**src/rtl/shifter_pkg.sv**
```systemverilog
// Shared types and constants for the shifter family (barrel and sequential).
package shifter_pkg;

    typedef enum logic [1:0] {S_IDLE, S_SHIFT, S_DONE} seq_shift_state_t;

    localparam logic DIR_LEFT  = 1'b0;
    localparam logic DIR_RIGHT = 1'b1;

endpackage

```
**src/rtl/seq_shifter.sv**
```systemverilog
// Multi-cycle logical shifter: one bit position per clock, valid/ready on both sides.
module seq_shifter
    import shifter_pkg::*;
#(
    parameter int unsigned WIDTH   = 32,
    parameter int unsigned SHAMT_W = $clog2(WIDTH)
) (
    input  logic               clk,
    input  logic               rst_n,
    input  logic               in_valid,
    output logic               in_ready,
    input  logic [WIDTH-1:0]   data_in,
    input  logic [SHAMT_W-1:0] shift_amt,
    input  logic               dir,
    output logic               out_valid,
    input  logic               out_ready,
    output logic [WIDTH-1:0]   data_out
);

    seq_shift_state_t   state_q, state_d;
    logic [WIDTH-1:0]   data_q, data_d;
    logic [SHAMT_W-1:0] cnt_q, cnt_d;
    logic               dir_q, dir_d;
    logic               out_valid_q;

    always_ff @(posedge clk or negedge rst_n) begin
        if (!rst_n) begin
            state_q     <= S_IDLE;
            data_q      <= '0;
            cnt_q       <= '0;
            dir_q       <= DIR_LEFT;
            out_valid_q <= 1'b0;
        end else begin
            state_q     <= state_d;
            data_q      <= data_d;
            cnt_q       <= cnt_d;
            dir_q       <= dir_d;
            out_valid_q <= (state_d == S_DONE);
        end
    end

    always_comb begin
        state_d = state_q;
        data_d  = data_q;
        cnt_d   = cnt_q;
        dir_d   = dir_q;
        unique case (state_q)
            S_IDLE: begin
                if (in_valid) begin
                    data_d  = data_in;
                    cnt_d   = shift_amt;
                    dir_d   = dir;
                    state_d = (shift_amt != '0) ? S_SHIFT : S_DONE;
                end
            end
            S_SHIFT: begin
                data_d = (dir_q == DIR_RIGHT) ? (data_q >> 1) : (data_q << 1);
                cnt_d  = cnt_q - SHAMT_W'(1);
                if (cnt_q == SHAMT_W'(1)) begin
                    state_d = S_DONE;
                end
            end
            S_DONE: begin
                if (out_ready) begin
                    state_d = S_IDLE;
                end
            end
            default: state_d = S_IDLE;
        endcase
    end

    // in_ready decodes straight from the state register; no input feeds it.
    always_comb begin
        in_ready  = (state_q == S_IDLE);
        out_valid = out_valid_q;
        data_out  = data_q;
    end

endmodule

```
**config.mk**
```make
export PLATFORM = ihp-sg13g2
export DESIGN_NAME = seq_shifter
export DESIGN_NICKNAME = d
export VERILOG_FILES = /design/src/rtl/shifter_pkg.sv /design/src/rtl/seq_shifter.sv
export SDC_FILE = /design/constraint.sdc
export NUM_CORES = 1
export LEC_CHECK = 0
export BUFFER_PORTS_ARGS = -buffer_cell sg13g2_buf_2
export CORE_MARGIN = 20
export CORE_UTILIZATION = 58
export CTS_BUF_LIST = sg13g2_buf_4 sg13g2_buf_8 sg13g2_buf_16
export CTS_CLUSTER_DIAMETER = 50
export CTS_CLUSTER_SIZE = 8
export DETAILED_ROUTE_END_ITERATION = 12
export GPL_TIMING_DRIVEN = 0
export PLACE_DENSITY = 0.87
export SKIP_LAST_GASP = 1
export SYNTH_ARGS = -nofsm -noshare
export SYNTH_HDL_FRONTEND = slang
export SYNTH_SLANG_ARGS = --single-unit
```
**constraint.sdc**
```tcl
create_clock -name clk -period 2.4 [get_ports clk]
set_clock_uncertainty 0.1 [all_clocks]
set_input_delay 0.48 -clock clk [delete_from_list [all_inputs] [get_ports clk]]
set_output_delay 0.48 -clock clk [all_outputs]
set_load 0.05 [all_outputs]
```
==> results of run 1 <==
==> worst max-delay path, cell delays in order, from the launching register on <==
cell and delay [ns]:
dfrbpq_1 0.21, buf_4 0.11, buf_1 0.17, nor2_2 0.10
buf_2 0.15
==> report_power, final <==
| part | internal (W) | switching (W) | total [W] |
|---|---|---|---|
| combinational | 0.00125 | 0.00106 | 0.00232 |
| sequential | 0.00139 | 0.000228 | 0.00162 |
| clock | 0.000137 | 0.000140 | 0.000278 |
| total | 0.00278 | 0.00143 | 0.00421 |
==> logic make-up after synthesis <==
group | synth area share (%)
AO/OA/AOI/OAI | 3.14
buffers and inverters | 9.86
flip-flops | 42.4
multiplexers | 37.3
AND/OR/NAND/NOR | 7.23
==> cell type report <==
| type | instances | share of cell area [%] |
|---|---|---|
| buffer | 13 | 7.80 |
| sequential | 40 | 35.2 |
| inverter | 4 | 0.392 |
| timing repair buffer | 93 | 14.6 |
| clock buffer | 9 | 2.35 |
| multi-input combinational | 143 | 39.6 |
==> worst max-delay path by stage <==
stage                    startpoint                        to  cells after the start
4_1_cts        state_q[0]$_DFF_PN0_                  in_ready                      4
6_report       state_q[0]$_DFF_PN0_                  in_ready                      4
2_1_floorplan   out_valid$_DFF_PN0_                  in_ready                      1
3_5_place_dp               in_valid  data_out[25]$_DFFE_PN0P_                      7
3_3_place_gp               in_valid  data_out[24]$_DFFE_PN0P_                      5
5_1_grt        state_q[0]$_DFF_PN0_                  in_ready                      4
==> state kept, by name, summed over array words and instances, names as in the netlist <==
name,count
cnt_q,5
data_out,32
dir_q,1
out_valid,1
state_q,1
==> metrics by stage <==
stage	total power [W]	instances	instance area (um2)
2_1_floorplan	0.00344	200	4620
3_3_place_gp	0.00387	275	5300
3_5_place_dp	0.00396	293	5430
4_1_cts	0.00424	302	5560
5_1_grt	0.00442	302	5560
6_report	0.00421	302	5560
==> synthesized netlist by cell type, drive strengths merged <==
cell type and n:
mux2 95, dfrbpq 40, buf 13, o21ai 8
nand3 5, nor2b 5, inv 4, a21oi 3
a22oi 3, nand2 3, nand4 3, nor2 3
or3 3, and2 2, nand2b 2, nand3b 2
nor3 2, nor4 2, a21o 1, and3 1
==> metal layers <==
layer,vias up,track usage [%],part of all wire (%)
Metal1,970,-,-
Metal2,773,19.2,55
Metal3,19,11.9,44
Metal4,0,0,0.76
Metal5,-,0,0
==> results.toml, run 1 <==
[global_route]
grt_pass1_wl_mm = 13.6
grt.overflow.total = 0
grt_start_max_net_pins = 9
grtUsageTotal_pct = 7.57
antenna_found_initial = 0
grt_pass1_vias = 1933

[route]
vias_per_cell = 5.83
wl_metal2_mm = 4.78
ant_nets = 0
wl_metal4_um = 66
drtIter0Drc = 43
num_vias = 1762
drc = 0
wl_per_cell_um = 28.9
metal3_length_mm = 3.88
firstDrtPassIters = 4
route.final.wire_length_mm = 8.72

[clock_tree]
ctsHoldBuffers = 0
cts_tree = "built"
ctsResizeCount = 0
path_clk_slew_ns = 0.04
numClockSinks = 40
cts_setup_buffers = 0
clkLatencyLatePin_ns = 0.22
numCtsBuffers = 9
cts_max_path_buffers = 2
htree_levels = 3
clock-root-buffer = "buf_4"

[place]
place_congestion = 0.570
hpwl_mm = 7.17
portBuffers = 75
place_ws_ns = 0.624

[setup_path]
r2r_cells = 6
critPathMaxFanout = 8
critical_path_class = "flop to output pin"
r2r_end = "data_out[10]$_DFFE_PN0P_"
rrSetupSlack_ns = 1.09
cp.arrival_ns = 0.97
critPathCaptureType = "output pin"
crit-reg2reg-launch = "state_q[0]$_DFF_PN0_"
required_ns = 1.82
critPathLaunchType = "flop"

[final_layout]
fin_nets = 346
final_common_cell = "mux2_1"
final_util_pct = 75.3
syn_to_final_growth_pct = 20.4
drive_gt1_share_pct = 33.1
final_cell_mix = "95 x mux2_1, 75 x buf_2, 40 x dfrbpq_1"
multi_input_area_um2 = 2200
num_antenna_cells = 0
num-fill-cells = 301
seqCellArea_um2 = 1960

[sta]
rsz0062_at_grt = "false"
setup_viol = 0
finalHoldViolCount = 0
relSlewSlack_pct = 88.8
max_freq_mhz = 644
min_period_ns = 1.55
timing.setup.tns_ns = 0
finalCritPeriodShare_pct = 64.7
worst_slew_pin_slew_ns = 0.280
fin_ws_ns = 0.847
drv_fanout = 0
drv_slew = 0
whs_ns = 0.236

[floorplanning]
die_y_um = 129
n_tap_cell = 0
dieArea_um2 = 16700
core_area_um2 = 7380
die_w_um = 129
rows = 22
io-pin-count = 76
initial_core_util_pct = 62.5

[synthesis]
synth_top_area_share_pct = 42.4
post_synth_num_cell_types = 24
synth_area_per_cell_um2 = 23.1
netlist_instances = 200
syn_area_um2 = 4620
yosysSeqAreaShare_pct = 42.4
yosysWarningCount = 1
synth-seq-cells = 40
ys_top_cells_by_area = "dfrbpq_1 42%, mux2_1 37%, buf_16 6.9%, buf_8 2.0%, o21ai_1 1.6%"
synth_area_leader_cell = "dfrbpq_1"
syn_nets = 242

[power]
p_leak_nw = 165
p_per_area_nw_per_um2 = 757
peakVddDrop_mv = 7.31

[outcome]
status = "finished, final reports clean"

[min_path]
whs_endpoint = "data_out[0]$_DFFE_PN0P_"
whs_path_depth = 1
worst_hold_startpoint = "data_out[0]$_DFFE_PN0P_"
min_path_type = "flop to flop"

[run]
cap_violations = 0
Power figures use the tool's default switching activity.
==> inputs of run 2 (changes only) <==
CORE_UTILIZATION = 49   (was 58)
PLACE_DENSITY = 0.78   (was 0.87)
clock period = 1.3 ns   (was 2.4 ns; I/O delays follow)
==> results.toml, run 2 (synthesis gave the netlist of run 1 again) <==
[floorplanning]
dieArea_um2 = 18800
die_y_um = 137
rows = 24
core_area_um2 = 8750
initial_core_util_pct = 52.8
n_tap_cell = 0
io-pin-count = 76
die_w_um = 137

[final_layout]
final_cell_mix = "95 x mux2_1, 83 x buf_2, 40 x dfrbpq_1"
num_antenna_cells = 0
final_common_cell = "mux2_1"
design_area_um2 = 5590
largest_reg_flops = 32
final_cells = 303
fin_nets = 347
syn_to_final_growth_pct = 21.0
drive_gt1_share_pct = 36.0

[global_route]
grt_pass1_vias = 1980
grt.overflow.total = 0
grt_pass1_wl_mm = 13.9
antenna_found_initial = 0
grtUsageTotal_pct = 6.66
grt_start_max_net_pins = 9

[clock_tree]
numClockSinks = 40
numCtsBuffers = 9
ctsHoldBuffers = 0
path_clk_slew_ns = 0.04
cts_tree = "built"
cts_max_path_buffers = 2
htree_levels = 3
clock-root-buffer = "buf_4"
clkLatencyLatePin_ns = 0.22

[sta]
min_period_ns = 1.22
relSlewSlack_pct = 89.1
rsz0062_at_grt = "false"
whs_ns = 0.135
finalHoldViolCount = 0
drv_fanout = 0
setup_viol = 0
max_freq_mhz = 817
finalCritPeriodShare_pct = 94.2
worst_slew_pin_slew_ns = 0.275
drv_slew = 0

[setup_path]
cp_top_family = "multiplexers"
critPathMaxFanout = 8
critPathLaunchType = "flop"
r2r_end = "data_out[27]$_DFFE_PN0P_"
crit-reg2reg-launch = "dir_q$_DFFE_PN0P_"
critical_path_class = "flop to flop"
slowest_delay_ns = 0.22
r2r_cells = 6
rrSetupSlack_ns = 0.08
critPathCaptureType = "flop"
crit_buf_inv = 3
cp.arrival_ns = 1.23
cpMaxStageDelayCell = "dfrbpq_1"
crit_path_cell_trace = "buf_16 > buf_16 > buf_1 > mux2_1 > mux2_1 > mux2_1"
cpMostUsedCell = "mux2_1"
required_ns = 1.31

[route]
ant_nets = 0
drc = 0
wl_metal2_mm = 4.95
vias_per_cell = 5.93
num_vias = 1796
routed.top_layer = "Metal4"
wl_metal4_um = 79
firstDrtPassIters = 4
route.final.wire_length_mm = 8.99
drtIter0Drc = 89
wl_per_cell_um = 29.7
metal3_length_mm = 3.96

[place]
place_congestion = 0.530
hpwl_mm = 7.07
place_inst = 293
dpl_cell_area_um2 = 5430
portBuffers = 75

[min_path]
whs_path_depth = 2
worst_hold_startpoint = "dir"
min_path_type = "primary input to flop"
whs_endpoint = "dir_q$_DFFE_PN0P_"

[power]
p_per_area_nw_per_um2 = 1400
power.share.sequential_pct = 38.2
peakVddDrop_mv = 10.5
internal-power_w = 0.00517
combPwrFrac_pct = 55.2
p_leak_nw = 241
clockPowerShare_pct = 6.7
p_sw_share_pct = 33.9
power.switching_w = 0.00265

[run]
cap_violations = 0

[outcome]
status = "finished, final reports clean"
run 2: cell count changes in the layout (fill, tap and decap cells not counted), sizes merged:
cell / previous run / this run
buf: 115 / 116
run 2: per-stage QoR:
stage	power (W)	worst slack (ns)	TNS (ns)	utilization (%)
after floorplan	0.00635	0.190	0	-
after global placement	0.00716	0.136	0	60.5
after detailed placement	0.00730	-0.260	-5.80	62.0
after CTS	0.00787	0.000343	0	63.7
after global routing	0.00820	0.0117	0	63.8
final	0.00782	0.0760	0	63.8
run 2: power groups by stage:
stage / clock [W] / combinational [W] / sequential (W)
2_1_floorplan: 0 / 0.00264 / 0.00371
3_3_place_gp: 0 / 0.00417 / 0.00299
3_5_place_dp: 0 / 0.00429 / 0.00301
4_1_cts: 0.000538 / 0.00434 / 0.00299
5_1_grt: 0.000582 / 0.00456 / 0.00306
6_report: 0.000521 / 0.00431 / 0.00299
run 2: layout make-up:
cell class	count	area, um2
plain buffers	13	434
clock buffers	9	131
fillers	441	3160
inverters	4	21.8
multi-input cells	143	2200
flip-flops and latches	40	1960
repair buffers	94	840
run 2: timing repair:
action | 4_1_cts | 5_1_grt
pin swaps | 1 | 0
setup endpoints to repair | 17 | 22
gates resized for setup | 5 | 5
hold endpoints to repair | 0 | 0
gates cloned | 0 | 0
setup buffers | 1 | 0
run 2: how the worst max path moves through the flow:
| stage | start | to | cells after the start |
|---|---|---|---|
| after floorplan | out_valid$_DFF_PN0_ | dir_q$_DFFE_PN0P_ | 3 |
| after global placement | in_valid | data_out[19]$_DFFE_PN0P_ | 5 |
| after detailed placement | in_valid | data_out[25]$_DFFE_PN0P_ | 7 |
| after CTS | in_valid | data_out[7]$_DFFE_PN0P_ | 7 |
| after global routing | dir_q$_DFFE_PN0P_ | data_out[29]$_DFFE_PN0P_ | 6 |
| final | dir_q$_DFFE_PN0P_ | data_out[27]$_DFFE_PN0P_ | 6 |
run 2: metal layers:
metal	up-vias	global-route usage, %
Metal5	-	0
Metal2	809	17.0
Metal4	0	0.0979
Metal3	19	10.4
Metal1	968	-
